`src/rtl/conv_pkg.sv`:
```
// Shared types and helpers for the conv_engine convolution slice.
// Array typedefs describe the default tile geometry; the engine sizes its own storage from its parameters.
package conv_pkg;

  typedef enum logic [2:0] {
    IDLE  = 3'd0,
    LOAD  = 3'd1,
    DRAIN = 3'd2,
    MAC   = 3'd3,
    OUT   = 3'd4,
    FIN   = 3'd5
  } conv_state_t;

  localparam int DEF_WIDTH     = 8;
  localparam int DEF_N_ROWS    = 8;
  localparam int DEF_N_COLUMNS = 8;
  localparam int DEF_K         = 3;

  // Wide enough for K*K full-precision products, so the sum can never overflow.
  function automatic int acc_width(input int width, input int k);
    return 2 * width + $clog2(k * k);
  endfunction

  typedef logic signed [DEF_WIDTH-1:0] kern_arr_t [DEF_K][DEF_K];
  typedef logic signed [DEF_WIDTH-1:0] img_arr_t  [DEF_N_ROWS][DEF_N_COLUMNS];

endpackage

```
`src/rtl/conv_engine_mac.sv`:
```
// Signed multiply-accumulate: clr loads the first product, later enabled cycles add to it.
module mac_unit #(
  parameter int WIDTH     = 8,
  parameter int ACC_WIDTH = 20
) (
  input  logic                        clk,
  input  logic                        rst,
  input  logic                        clr,
  input  logic                        en,
  input  logic signed [WIDTH-1:0]     a,
  input  logic signed [WIDTH-1:0]     b,
  output logic signed [ACC_WIDTH-1:0] acc
);

  logic signed [2*WIDTH-1:0]   prod;
  logic signed [ACC_WIDTH-1:0] prod_ext;
  logic signed [ACC_WIDTH-1:0] acc_q;
  logic signed [ACC_WIDTH-1:0] acc_d;

  assign prod     = a * b;
  assign prod_ext = ACC_WIDTH'(prod);

  always_comb begin
    acc_d = acc_q;
    if (en) acc_d = clr ? prod_ext : acc_q + prod_ext;
  end

  always_ff @(posedge clk or negedge rst) begin
    if (!rst) acc_q <= '0;
    else      acc_q <= acc_d;
  end

  assign acc = acc_q;

endmodule

```
`src/rtl/conv_engine.sv`:
```
// Single-channel valid-only 2D convolution: loads a KxK kernel and an image tile from memory,
// then streams one MAC-computed pixel per valid/ready handshake (transfer when out_valid & out_ready at clk).
module conv_engine import conv_pkg::*; #(
  parameter int WIDTH      = 8,
  parameter int N_ROWS     = 8,
  parameter int N_COLUMNS  = 8,
  parameter int K          = 3,
  parameter int ADDR_WIDTH = 10,
  parameter int ACC_WIDTH  = acc_width(WIDTH, K)
) (
  input  logic                          clk,
  input  logic                          rst,
  input  logic                          start,
  input  logic [ADDR_WIDTH-1:0]         base_addr,
  output logic                          mem_rd_en,
  output logic [ADDR_WIDTH-1:0]         mem_addr,
  input  logic [WIDTH-1:0]              mem_rd_data,
  output logic                          out_valid,
  input  logic                          out_ready,
  output logic [ACC_WIDTH-1:0]          out_data,
  output logic [$clog2(N_ROWS)-1:0]     out_row,
  output logic [$clog2(N_COLUMNS)-1:0]  out_col,
  output logic                          out_last,
  output logic                          busy,
  output logic                          done,
  output conv_state_t                   dbg_state
);

  localparam int RW     = $clog2(N_ROWS);
  localparam int CW     = $clog2(N_COLUMNS);
  localparam int KW     = (K > 1) ? $clog2(K) : 1;
  localparam int NREADS = K * K + N_ROWS * N_COLUMNS;
  localparam int CNT_W  = $clog2(NREADS + 1);

  conv_state_t             state_q;
  logic [ADDR_WIDTH-1:0]   addr_q;
  logic [CNT_W-1:0]        rd_cnt_q;
  logic                    rd_en_q, rd_vld_q, ld_img_q;
  logic [RW-1:0]           ld_i_q, r_q, win_r;
  logic [CW-1:0]           ld_j_q, c_q, win_c;
  logic [KW-1:0]           i_q, j_q;
  logic                    out_valid_q, out_last_q, busy_q, done_q;
  logic signed [WIDTH-1:0] kern_q [K][K];
  logic signed [WIDTH-1:0] img_q  [N_ROWS][N_COLUMNS];
  logic signed [ACC_WIDTH-1:0] acc;

  assign win_r = r_q + RW'(i_q);
  assign win_c = c_q + CW'(j_q);

  // Read data lags its strobe by one cycle, so capture is driven by the delayed strobe rd_vld_q.
  always_ff @(posedge clk or negedge rst) begin
    if (!rst) begin
      for (int a = 0; a < K; a++)
        for (int b = 0; b < K; b++) kern_q[a][b] <= '0;
      for (int a = 0; a < N_ROWS; a++)
        for (int b = 0; b < N_COLUMNS; b++) img_q[a][b] <= '0;
    end else if (rd_vld_q) begin
      if (!ld_img_q) kern_q[i_q][j_q] <= mem_rd_data;
      else           img_q[ld_i_q][ld_j_q] <= mem_rd_data;
    end
  end

  always_ff @(posedge clk or negedge rst) begin
    if (!rst) begin
      state_q <= IDLE;  addr_q <= '0;  rd_cnt_q <= '0;
      rd_en_q <= 1'b0;  rd_vld_q <= 1'b0;  ld_img_q <= 1'b0;
      ld_i_q <= '0;  ld_j_q <= '0;  r_q <= '0;  c_q <= '0;  i_q <= '0;  j_q <= '0;
      out_valid_q <= 1'b0;  out_last_q <= 1'b0;  busy_q <= 1'b0;  done_q <= 1'b0;
    end else begin
      rd_vld_q <= rd_en_q;
      // i_q/j_q walk the kernel during the load, then index the window during MAC.
      if (rd_vld_q) begin
        if (!ld_img_q) begin
          if (j_q == KW'(K-1)) begin
            j_q <= '0;
            if (i_q == KW'(K-1)) begin i_q <= '0; ld_img_q <= 1'b1; end
            else i_q <= i_q + 1'b1;
          end else j_q <= j_q + 1'b1;
        end else begin
          if (ld_j_q == CW'(N_COLUMNS-1)) begin
            ld_j_q <= '0;
            ld_i_q <= (ld_i_q == RW'(N_ROWS-1)) ? '0 : ld_i_q + 1'b1;
          end else ld_j_q <= ld_j_q + 1'b1;
        end
      end
      case (state_q)
        IDLE: if (start) begin
          addr_q <= base_addr;  rd_cnt_q <= '0;  rd_en_q <= 1'b1;  busy_q <= 1'b1;
          ld_img_q <= 1'b0;  ld_i_q <= '0;  ld_j_q <= '0;
          i_q <= '0;  j_q <= '0;  r_q <= '0;  c_q <= '0;
          state_q <= LOAD;
        end
        LOAD: begin
          addr_q   <= addr_q + 1'b1;
          rd_cnt_q <= rd_cnt_q + 1'b1;
          if (rd_cnt_q == CNT_W'(NREADS-1)) begin
            rd_en_q <= 1'b0;
            state_q <= DRAIN;
          end
        end
        DRAIN: state_q <= MAC;
        MAC: begin
          if (j_q == KW'(K-1)) begin
            j_q <= '0;
            if (i_q == KW'(K-1)) begin
              i_q <= '0;
              out_valid_q <= 1'b1;
              out_last_q  <= (r_q == RW'(N_ROWS-K)) && (c_q == CW'(N_COLUMNS-K));
              state_q     <= OUT;
            end else i_q <= i_q + 1'b1;
          end else j_q <= j_q + 1'b1;
        end
        OUT: if (out_ready) begin
          out_valid_q <= 1'b0;
          out_last_q  <= 1'b0;
          state_q     <= MAC;
          if (c_q == CW'(N_COLUMNS-K)) begin
            c_q <= '0;
            if (r_q == RW'(N_ROWS-K)) begin
              r_q <= '0;  busy_q <= 1'b0;  done_q <= 1'b1;  state_q <= FIN;
            end else r_q <= r_q + 1'b1;
          end else c_q <= c_q + 1'b1;
        end
        FIN: begin
          done_q  <= 1'b0;
          state_q <= IDLE;
        end
        default: state_q <= IDLE;
      endcase
    end
  end

  mac_unit #(.WIDTH(WIDTH), .ACC_WIDTH(ACC_WIDTH)) u_mac (
    .clk (clk),
    .rst (rst),
    .clr ((state_q == MAC) && (i_q == '0) && (j_q == '0)),
    .en  (state_q == MAC),
    .a   (kern_q[i_q][j_q]),
    .b   (img_q[win_r][win_c]),
    .acc (acc)
  );

  assign mem_rd_en = rd_en_q;
  assign mem_addr  = addr_q;
  assign out_valid = out_valid_q;
  assign out_data  = acc;
  assign out_row   = r_q;
  assign out_col   = c_q;
  assign out_last  = out_last_q;
  assign busy      = busy_q;
  assign done      = done_q;
  assign dbg_state = state_q;

endmodule

```
`config.mk`:
```
export PLATFORM = ihp-sg13g2
export DESIGN_NAME = conv_engine
export DESIGN_NICKNAME = d
export VERILOG_FILES = /design/src/rtl/conv_pkg.sv /design/src/rtl/conv_engine_mac.sv /design/src/rtl/conv_engine.sv
export SDC_FILE = /design/constraint.sdc
export NUM_CORES = 1
export LEC_CHECK = 0
export ABC_AREA = 1
export CAP_MARGIN = 20
export CORE_MARGIN = 20
export CORE_UTILIZATION = 53
export DETAILED_ROUTE_END_ITERATION = 10
export DONT_BUFFER_PORTS = 1
export PLACE_DENSITY = 0.77
export SLEW_MARGIN = 20
export SYNTH_ARGS = -nofsm -noshare
export SYNTH_HDL_FRONTEND = slang
export SYNTH_SLANG_ARGS = --single-unit
```
`constraint.sdc`:
```
create_clock -name clk -period 4.6 [get_ports clk]
set_clock_uncertainty 0.1 [all_clocks]
set_input_delay 0.46 -clock clk [delete_from_list [all_inputs] [get_ports clk]]
set_output_delay 0.46 -clock clk [all_outputs]
set_load 0.02 [all_outputs]
```
* Word-level counts from Yosys, hierarchy flattened
Cells that the tools add are included.
** Word-level totals
- Bits in registers :: 647
- Output and inout port bits :: 44
- Input bits :: 22
- Logic and storage cells :: 252
** Cells by class
- $mul :: 1
- Add/sub/neg operators :: 11
- Reduce and logical (&&, ||, !) cells :: 24
- Equality and inequality tests :: 19
- Bitwise operators :: 7
- Order comparisons :: 10
- Multiplexer cells :: 90
** Operator list (number)
- $bwmux W512 :: 1
- $bmux W64 S3 :: 1
- $demux W64 S3 :: 1
- $mux W64 :: 3
- $bwmux W72 :: 1
- $mux W24 :: 3
- $mux W3 :: 24
- $bmux W24 S2 :: 1
- $demux W24 S2 :: 1
- $mux W8 :: 6
- $bmux W8 S3 :: 1
- $demux W8 S3 :: 1
- $add A20 B16 Y20 :: 1
- $mux W2 :: 10
- $mux W20 :: 1
- $pmux W10 S2 :: 1
- $mux W1 :: 19
- $eq A3 B3 Y1 const B :: 6
- $bmux W8 S2 :: 1
- $demux W8 S2 :: 1
- $ge A4 B4 Y1 const B :: 4
- $mul A8 B8 Y16 :: 1
- $not A3 Y4 :: 4
- $pmux W3 S5 :: 1
- other kinds (29) :: 68

* Depth between registers and ports, before layout
Gate-level depths: netlist of the first run.
- Word-level depth :: 11
- Mapped depth :: 58
- Depth with buffers taken out :: 53

* By module
Synthesis of the first run repeated with hierarchy kept, for this count alone.
** Unflattened totals
- Cells, all modules :: 4409
- Area total of the unflattened synthesis :: 65634.8 µm²
** Modules (own cells, without submodules)
- conv_engine :: cells an instance 3677, area each 57920.8 µm², seq. area each 30716.0 µm², times used 1
- mac_unit :: cells an instance 732, area each 7714.0 µm², seq. area each 979.8 µm², times used 1

* Least setup slack after synthesis of the first run
No wires, ideal clock.
- Path kind :: register to register
- From :: reg r_q[1], in the netlist out_row[1]
- To :: reg u_mac.acc_q[19], in the netlist u_mac.acc[19]
- Arrival time :: 3.982 ns
- Clock period less this slack :: 4.200 ns
- Cell stages (with the launch flop) :: 47
- Data required time :: 4.382 ns
- Library setup time :: 0.118 ns
- Buffers on the path :: 8
- Slack :: 0.400 ns
- Path through :: dfrbpq_1 buf_8 inv_1 nand2_2 a21oi_2 nand2_1 nand2_2 buf_16 buf_16 buf_16 buf_8 o21ai_1 nand3_1 nand3_1 nand2_1 nand2_1 nand3_1 buf_4 (+11 left out) inv_1 nor2_1 nand3_1 nand2_2 nand2_2 nand2_2 nand2_1 nand2_1 buf_8 xnor2_1 nand4_1 nand2_2 nand3_1 nand3_1 nand3_1 nand2_1 nand3_1 nand2_1
** Between the ends
- Cells in the longest elaborated chain, start to end :: 11
** RTL lines
- from (decl) :: RTL line conv_engine.sv:39 : logic [RW-1:0] ld_i_q, r_q, win_r;
- from (signal assigned) :: RTL line conv_engine.sv:121 : end else r_q <= r_q + 1'b1;
- $add A3 B2 Y3 * :: RTL line conv_engine.sv:47 : assign win_r = r_q + RW'(i_q);
- $not A3 Y4 (not written as such) * :: RTL line conv_engine.sv:139 : .b (img_q[win_r][win_c]),
- $bmux W64 S3 * :: RTL line conv_engine.sv:139
- $mux W64 (not written as such) * (2 in a row) :: RTL line conv_engine.sv:139
- $bmux W8 S3 * :: RTL line conv_engine.sv:139
- $mux W8 (not written as such) * (2 in a row) :: RTL line conv_engine.sv:139
- $mul A8 B8 Y16 * :: RTL line conv_engine_mac.sv:20 : assign prod = a * b;
- $add A20 B16 Y20 :: RTL line conv_engine_mac.sv:25 : if (en) acc_d = clr ? prod_ext : acc_q + prod_ext;
- $mux W20 * :: RTL line conv_engine_mac.sv:25
- to (signal assigned) :: RTL line conv_engine_mac.sv:29 : if (!rst) acc_q <= '0;
- to (signal assigned) :: RTL line conv_engine_mac.sv:30 : else acc_q <= acc_d;
- to (decl) :: RTL line conv_engine_mac.sv:17 : logic signed [ACC_WIDTH-1:0] acc_q;
Every way passes the cells marked *; elsewhere a longest branch is shown, timed or not. The select of a mux whose other input is x is not followed.
A chain may end at the register's enable or synchronous reset.

* Worst setup path in the final report of the first run
- From :: reg r_q[0], in the netlist out_row[0]
- To :: reg u_mac.acc_q[19], in the netlist u_mac.acc[19]
The elaborated chain is that of the path after synthesis.

==> results.toml, run 1 <==
[worst_setup_path]
critPathSlowestCell = "dfrbpq_2"
cp_max_fo = 6
critPathMaxStageDelay_ps = 200
start_kind = "flop"
worstPathRequired_ps = 4730
worst-endpoint-arrival_ps = 5040
cp_num_buf_inv = 7
path_delay_family = "simple AND/OR/NAND/NOR gates"
critPathCaptureType = "flop"
crit_type = "reg2reg"

[synthesis]
syn_area_mm2 = 0.06558
ys.flop_type = "dfrbpq_1"
synthCells = 4468
yosysUniqueCellTypes = 32
synth.area.mux_share_pct = 0
synth_seq_cells = 647
yosysWarnings = 1
yosysSeqAreaShare_pct = 48.33
synth-simple-area-share_pct = 24.24
synth_comb_area_leader = "simple AND/OR/NAND/NOR gates"
avgSynthCellArea_um2 = 14.68
synth_xor_xnor_area_share_pct = 2.656
synth.net_count = 4490
synth_compound_area_share_pct = 14.42

[clock_tree]
cts.sinks = 647
clock_latency_ps = 350
cts_made_buffers = 98
root_buffer = "buf_16"
cts_tree = "built"
clk_pin_slew_ps = 30
cts_max_level = 4
cts_max_path_buffers = 3

[global_routing]
grt_remaining_overflow = 0
antenna_found_initial = 0
top_usage_layer = "Metal2"
grtUsagemetal3_pct = 18.22
grt_max_degree = 47
grt_pass1_vias = 31660
gr-usage-metal2_pct = 28.64
grt_pass1_wl_um = 215300
grt_use_total_pct = 11.54
metal4_usage_pct = 0.3325

[final_layout]
final_cell_mix = "nand2_1, buf_1, o21ai_1"
nets = 5210
stdcell_area_mm2 = 0.07528
fillers = 6116
num_antenna_cells = 0
drive_gt1_share_pct = 9.400
syn2layout_area_growth_pct = 14.78
layout_commonest_cell = "nand2_1"

[timing]
drv_slew = 0
hold_viol_final = 0
min_period_ps = 4913
max_freq_ghz = 0.2035
period_share_pct = 106.8
drv_fanout = 1
worstMarginPinSlew_ps = 1282
worst_slack_ps = -313.3
rsz0062_at_grt = "true"
finalSetupViolations = 7
max_slew_margin_pct = 48.86

[floorplanning]
tapCellCount = 0
dieArea_mm2 = 0.1535
initial_core_util_pct = 53.67
die_h_um = 391.8
core_area_mm2 = 0.1222
fp.dieW_um = 391.8
ios = 66
core.rowCount = 92

[placed_design]
port_buffers = 0
placed_cell_area_mm2 = 0.06822
dpl.hpwl_um = 103700
routabilityCongestion = 0.4921

[status]
status = "finished with violations"
violations = "fanout limit, setup timing"

[hold_path]
hold_class = "in2async"

[flow_run]
cap_violations = 0

[routing]
wirelength_um = 140400
drtPass1Iterations = 5
first_iter_violations = 2106
antenna_left = 0
drc_errors = 0
via_count = 33320
via_per_inst = 6.405
wire_per_inst_um = 26.99
final cells by class:
class                      count  area [µm²]  area share, %
clock buffer                 113        5126          6.809
inverter                     297        1640          2.179
sequential                   647       31700          42.11
multi-input combinational   3119       27540          36.58
clock inverter                 1       5.443       0.007231
timing repair buffer        1025        9270          12.31
timing repair:
| item | in CTS | in global routing |
|---|---|---|
| hold buffers | 0 | 0 |
| setup buffers | 82 | 42 |
| endpoints found under the setup margin | 7 | 11 |
| pin swaps | 102 | 111 |
| resized for setup | 126 | 79 |
routing by layer:
layer | wire [µm] | vias to the layer above
Metal5 | 72 | -
Metal3 | 60880 | 1268
Metal1 | - | 16510
Metal4 | 9145 | 16
Metal2 | 70280 | 15520
final timing paths:
kind | startpoint | end | slack [ps] | cells after the start
min | rst | u_mac.acc[14]$_DFFE_PN0P_ | 110 | 0
max in group asynchronous | rst | img_q[239]$_DFFE_PN0P_ | 2880 | 7
max reg2reg | out_row[0]$_DFFE_PN0P_ | u_mac.acc[19]$_DFFE_PN0P_ | -310 | 48
min in group clk | base_addr[1] | mem_addr[1]$_DFFE_PN0P_ | 140 | 2
min reg2reg | img_q[256]$_DFFE_PN0P_ | img_q[256]$_DFFE_PN0P_ | 180 | 2
max | out_row[0]$_DFFE_PN0P_ | u_mac.acc[19]$_DFFE_PN0P_ | -310 | 48
cells in the mapped netlist, types with 3 or more instances:
cell         n  area (µm²)
a221oi_1     9       130.6
a21o_1      10       127.0
dfrbpq_1   647       31700
inv_1      291        1584
xnor2_1     76        1103
inv_2        5       36.29
buf_8       38       896.3
a21oi_1    206        1869
xor2_1      44       638.7
o21ai_1    769        6976
a21oi_2      8       116.1
buf_16      34        1542
buf_4       32       464.5
nand2_1   1092        7925
buf_2       39       353.8
nor2b_1     30       272.2
a22oi_1     22       238.7
nor3_1      27       244.9
nand2b_1   177        1606
nand3_1    458        4155
nand2b_2     3       43.55
buf_1      262        1901
and2_1      15       136.1
nand3b_1     4       50.80
nor2_1     103       747.5
nand2_2     53       577.0
nor2_2       6       65.32
worst register-to-register path: cells and delay by family (launching register included):
family / cells / stage delay [ps]
buffers and inverters: 7 / 670
and+or+nand+nor: 31 / 2500
xor gates and xnor gates: 7 / 1080
AOI/OAI and AO/OA: 3 / 240
DFF: 1 / 200
flip-flops by register name (all words and copies together), names as in the netlist, 2 cells and up:
name,flops
mem_addr,10
out_row,3
rd_cnt_q,7
dbg_state,3
j_q,2
kern_q,72
ld_j_q,3
out_col,3
i_q,2
img_q,512
ld_i_q,3
u_mac.acc,20
cells by family (layout without fill, tap and decap cells):
| family | count (synthesis) | in the layout |
|---|---|---|
| AO/OA/AOI/OAI | 1024 | 1024 |
| XOR/XNOR | 120 | 120 |
| AND/OR/NAND/NOR | 1975 | 1975 |
| buffers and inverters | 702 | 1436 |
| flip-flops | 647 | 647 |
stage by stage:
| step | setup TNS [ps] | hold WS, ps | setup WS (ps) | cells | utilization (%) |
|---|---|---|---|---|---|
| finish | -1777 | 114.6 | -313.3 | 5202 | 61.61 |
| global route | -4749 | 27.66 | -667.5 | 5202 | 61.61 |
| CTS | -11.34 | 54.32 | -6.618 | 5173 | 61.14 |
| detailed placement | -1242 | 178.7 | -319.2 | 4979 | 55.83 |
| global placement | -152.1 | 174.6 | -63.19 | 4978 | 55.82 |
| floorplan | 0 | 159.8 | 400.4 | 4468 | - |
Power of run 1 is not shown: default switching activity piles up to over one toggle a cycle in this logic, so the estimate is an artifact.
==> run 2, diff against run 1 <==
Settings changed: HOLD_SLACK_MARGIN from default to 0.12.
==> run 2 against run 1 <==
Effect of this change:
- the run still ends with fanout limit, setup timing unresolved
- hold slack improved by 26 ps
- non-clock buffer count rose by 18
- global-route usage is essentially flat
- sequential share of layout area shrank 0.22 points
- die area did not move
- first-iteration DRC count grew 0.24%
- maximum frequency up 0.11%
- flip-flop and latch count unchanged
- count of clock-buffer cells in the layout did not move
- final cell count grew 0.73%
- via count rose by 0.33%
- utilization is 0.32 points higher
==> results.toml, run 2 (same netlist as run 1, synthesis figures left out) <==
[floorplanning]
ios = 66
fp.dieW_um = 391.8
dieArea_mm2 = 0.1535
die_h_um = 391.8
tapCellCount = 0
initial_core_util_pct = 53.67
core.rowCount = 92
core_area_mm2 = 0.1222

[worst_setup_path]
cp_max_fo = 6
worstPathRequired_ps = 4730
critPathSlowestCell = "xnor2_1"
critPathCaptureType = "flop"
cp_num_buf_inv = 7
start_kind = "flop"
crit_type = "reg2reg"
r2r_slack_ps = -310
worst-endpoint-arrival_ps = 5040
critPathMaxStageDelay_ps = 220
path_delay_family = "simple AND/OR/NAND/NOR gates"

[final_layout]
final_cell_mix = "nand2_1, buf_1, o21ai_1"
syn2layout_area_growth_pct = 15.38
stdcell_area_mm2 = 0.07567
nets = 5228
top_register = "img_q"
drive_gt1_share_pct = 9.368
layout_commonest_cell = "nand2_1"
largest_register_ffs = 512

[clock_tree]
cts_max_level = 4
root_buffer = "buf_16"
clock_latency_ps = 350
clk_pin_slew_ps = 30
cts_made_buffers = 98
cts_max_path_buffers = 3
cts.sinks = 647
cts_tree = "built"

[global_routing]
antenna_found_initial = 1
grt_max_degree = 37
grt_use_total_pct = 11.56
grt_pass1_wl_um = 215800
grt_pass1_vias = 31730
grt_remaining_overflow = 0

[timing]
finalSetupViolations = 7
min_period_ps = 4908
max_freq_ghz = 0.2038
drv_fanout = 3
max_slew_margin_pct = 49.45
worstMarginPinSlew_ps = 1267
drv_slew = 0
rsz0062_at_grt = "true"
period_share_pct = 106.7
hold_viol_final = 0
worst_slack_ps = -307.8

[routing]
wl_metal2_um = 70640
drc_errors = 0
via_count = 33430
via_per_inst = 6.380
antenna_left = 0
metal3WireLength_um = 61730
wirelength_um = 141700
first_iter_violations = 2111
wl_metal4_um = 9210
drtPass1Iterations = 5
wire_per_inst_um = 27.04

[placed_design]
placed_cell_area_mm2 = 0.06822
routabilityCongestion = 0.4921
dpl.hpwl_um = 103700
port_buffers = 0

[status]
violations = "fanout limit, setup timing"
status = "finished with violations"

[hold_path]
hold_class = "in2async"

[flow_run]
cap_violations = 0
run 2: cell types whose count changed in the layout (fill, tap and decap cells not counted):
| cell | change |
|---|---|
| antennanp | +20 |
| dlygate4sd3_1 | +17 |
| buf_1 | +1 |
run 2: worst register-to-register path: cells and delay by family, from the launching register on:
| kind | cells | stage delay [ps] |
|---|---|---|
| buf+inv | 7 | 660 |
| flops | 1 | 190 |
| xor+xnor | 7 | 1100 |
| compound gates | 3 | 240 |
| simple gates | 31 | 2470 |
run 2: per-layer routing:
metal   vias to the layer above  share of wire (%)  GRT usage [%]
Metal4                       17                6.5         0.3461
Metal1                    16570                  -              -
Metal3                     1292                 44          18.26
Metal2                    15550                 50          28.69
Metal5                        -              0.071              0
run 2: what timing repair did:
action,4_1_cts,5_1_grt
pin swaps,102,111
setup buffers,82,42
resized for setup,126,79
setup endpoints to repair,7,11
hold buffers,13,4
endpoints found under the hold margin,21,14
run 2: final timing paths:
| path | start | endpoint | cells past startpoint |
|---|---|---|---|
| max in group asynchronous | rst | img_q[239]$_DFFE_PN0P_ | 7 |
| min in group clk | img_q[256]$_DFFE_PN0P_ | img_q[256]$_DFFE_PN0P_ | 2 |
| worst min register to register | img_q[256]$_DFFE_PN0P_ | img_q[256]$_DFFE_PN0P_ | 2 |
| worst max-delay path | out_row[0]$_DFFE_PN0P_ | u_mac.acc[19]$_DFFE_PN0P_ | 48 |
| worst min-delay path | rst | mem_addr[2]$_DFFE_PN0P_ | 0 |
| worst max register to register | out_row[0]$_DFFE_PN0P_ | u_mac.acc[19]$_DFFE_PN0P_ | 48 |
run 2: through the flow:
step                worst slack, ps  hold WS [ps]  setup TNS, ps  util (%)  cells
finish                       -307.8         140.4          -1769     61.93   5240
global route                 -667.8         154.5          -4798     61.93   5240
CTS                          -6.618         129.5         -11.34     61.32   5186
detailed placement           -319.2         178.7          -1242     55.83   4979
global placement             -63.19         174.6         -152.1     55.82   4978
floorplan                     400.4         159.8              0         -   4468
run 2: area by class of cell:
type	count	area, µm²
clock buffer	113	5126
timing repair buffer	1043	9555
inverter	297	1640
clock inverter	1	5.443
multi-input combinational	3119	27540
fill	6078	46520
antenna	20	108.9
sequential	647	31700
Power of run 2 is left out for the same reason.
==> run 3, diff against run 2 <==
Settings changed: CORE_ASPECT_RATIO from default to 1.1.
==> run 3 against run 2 <==
Effect of this change:
- the flow still finishes with violations (fanout limit, setup timing)
- sequential share of layout area increased by 0.12 points
- first-iteration DRC count increased by 9.9%
- non-clock buffer count decreased by 35
- flip-flop and latch count unchanged
- register-to-register slack about the same
- wire length increased by 0.36%
==> results.toml, run 3 (same netlist as run 1, synthesis figures left out) <==
[status]
status = "finished with violations"
violations = "fanout limit, setup timing"

[global_routing]
grt_use_total_pct = 11.68
grt_remaining_overflow = 0
grt_pass1_wl_um = 216800
grt_pass1_vias = 31630
antenna_found_initial = 0
grt_max_degree = 125

[floorplanning]
initial_core_util_pct = 53.94
dieArea_mm2 = 0.1535
ios = 66
core.rowCount = 96
core_area_mm2 = 0.1216
tapCellCount = 0
die_h_um = 408.9
fp.dieW_um = 375.4

[routing]
drtPass1Iterations = 5
drc_errors = 0
via_count = 33560
wire_per_inst_um = 27.43
antenna_left = 0
first_iter_violations = 2321
wirelength_um = 142200
via_per_inst = 6.473

[timing]
worst_slack_ps = -321.7
finalSetupViolations = 7
rsz0062_at_grt = "true"
min_period_ps = 4922
drv_slew = 0
period_share_pct = 107.0
worstMarginPinSlew_ps = 1297
hold_viol_final = 0
hold_ws_ps = 148.0
max_freq_ghz = 0.2032
max_slew_margin_pct = 48.25
drv_fanout = 1

[worst_setup_path]
crit_type = "reg2reg"
worst-endpoint-arrival_ps = 5050
start_kind = "flop"
critPathCaptureType = "flop"
critPathMaxStageDelay_ps = 210
critPathSlowestCell = "dfrbpq_2"
r2r_cells = 52
worstPathRequired_ps = 4730
r2r_slack_ps = -320
rr_startpoint = "i_q[1]$_DFF_PN0_"
regToRegEndpoint = "u_mac.acc[19]$_DFFE_PN0P_"
cp_max_fo = 8

[placed_design]
dpl.hpwl_um = 104200
port_buffers = 0
routabilityCongestion = 0.5026
dp_slack_ps = -564.4

[final_layout]
drive_gt1_share_pct = 9.547
final_cell_mix = "nand2_1, buf_1, o21ai_1"
post-route-util_pct = 62.06
syn2layout_area_growth_pct = 15.05
largest_register_ffs = 512
layout_commonest_cell = "nand2_1"
top_register = "img_q"
nets = 5193
num_antenna_cells = 0

[clock_tree]
cts_max_level = 4
clock_latency_ps = 350
cts_tree = "built"
cts_max_path_buffers = 3
cts.sinks = 647
clk_pin_slew_ps = 20
cts_made_buffers = 98
root_buffer = "buf_16"

[flow_run]
cap_violations = 0

[hold_path]
hold_class = "in2async"
==> run 3: layout make-up <==
cell class	count	area, µm²
Clock inverter	1	5.443
Multi-Input combinational cell	3119	27500
Inverter	297	1644
Timing Repair Buffer	1008	9473
Clock buffer	113	5126
Fill cell	6038	46130
Sequential cell	647	31700
==> run 3: stage by stage <==
step / instances / cell area, µm² / setup TNS (ps)
floorplan: 4468 / 65580 / 0
global placement: 4981 / 68400 / -950.1
detailed placement: 4984 / 68420 / -3006
CTS: 5157 / 74530 / -491.4
global route: 5185 / 75450 / -3898
finish: 5185 / 75450 / -1545
==> run 3: worst max-delay path: cells and delay by family (launching register included) <==
kind	cells	cell delay, ps
AOI/OAI and AO/OA	4	300
DFF	1	210
and+or+nand+nor	31	2480
buffers and inverters	11	940
xor gates and xnor gates	6	810
==> run 3: timing repair <==
item	CTS	global route
setup buffers	53	37
setup endpoints to repair	9	10
hold buffers	10	0
hold endpoints to repair	10	0
resized for setup	85	114
pin swaps	89	120
==> run 3: worst max path at each step <==
stage,start,cells past startpoint,slack [ps],end
global route,i_q[1]$_DFF_PN0_,48,-650,u_mac.acc[19]$_DFFE_PN0P_
detailed placement,i_q[0]$_DFF_PN0_,44,-560,u_mac.acc[19]$_DFFE_PN0P_
CTS,i_q[1]$_DFF_PN0_,45,-130,u_mac.acc[19]$_DFFE_PN0P_
global placement,out_row[1]$_DFFE_PN0P_,46,-270,u_mac.acc[19]$_DFFE_PN0P_
finish,i_q[1]$_DFF_PN0_,52,-320,u_mac.acc[19]$_DFFE_PN0P_
floorplan,out_row[1]$_DFFE_PN0P_,46,400,u_mac.acc[19]$_DFFE_PN0P_
==> run 3: metal layers <==
layer   up-vias  GRT usage, %  wire (µm)
Metal1    16480             -          -
Metal2    15630         29.98      72750
Metal5        -             0        118
Metal4       16        0.7180      10310
Metal3     1436         17.42      59020
Power of run 3 is left out for the same reason.
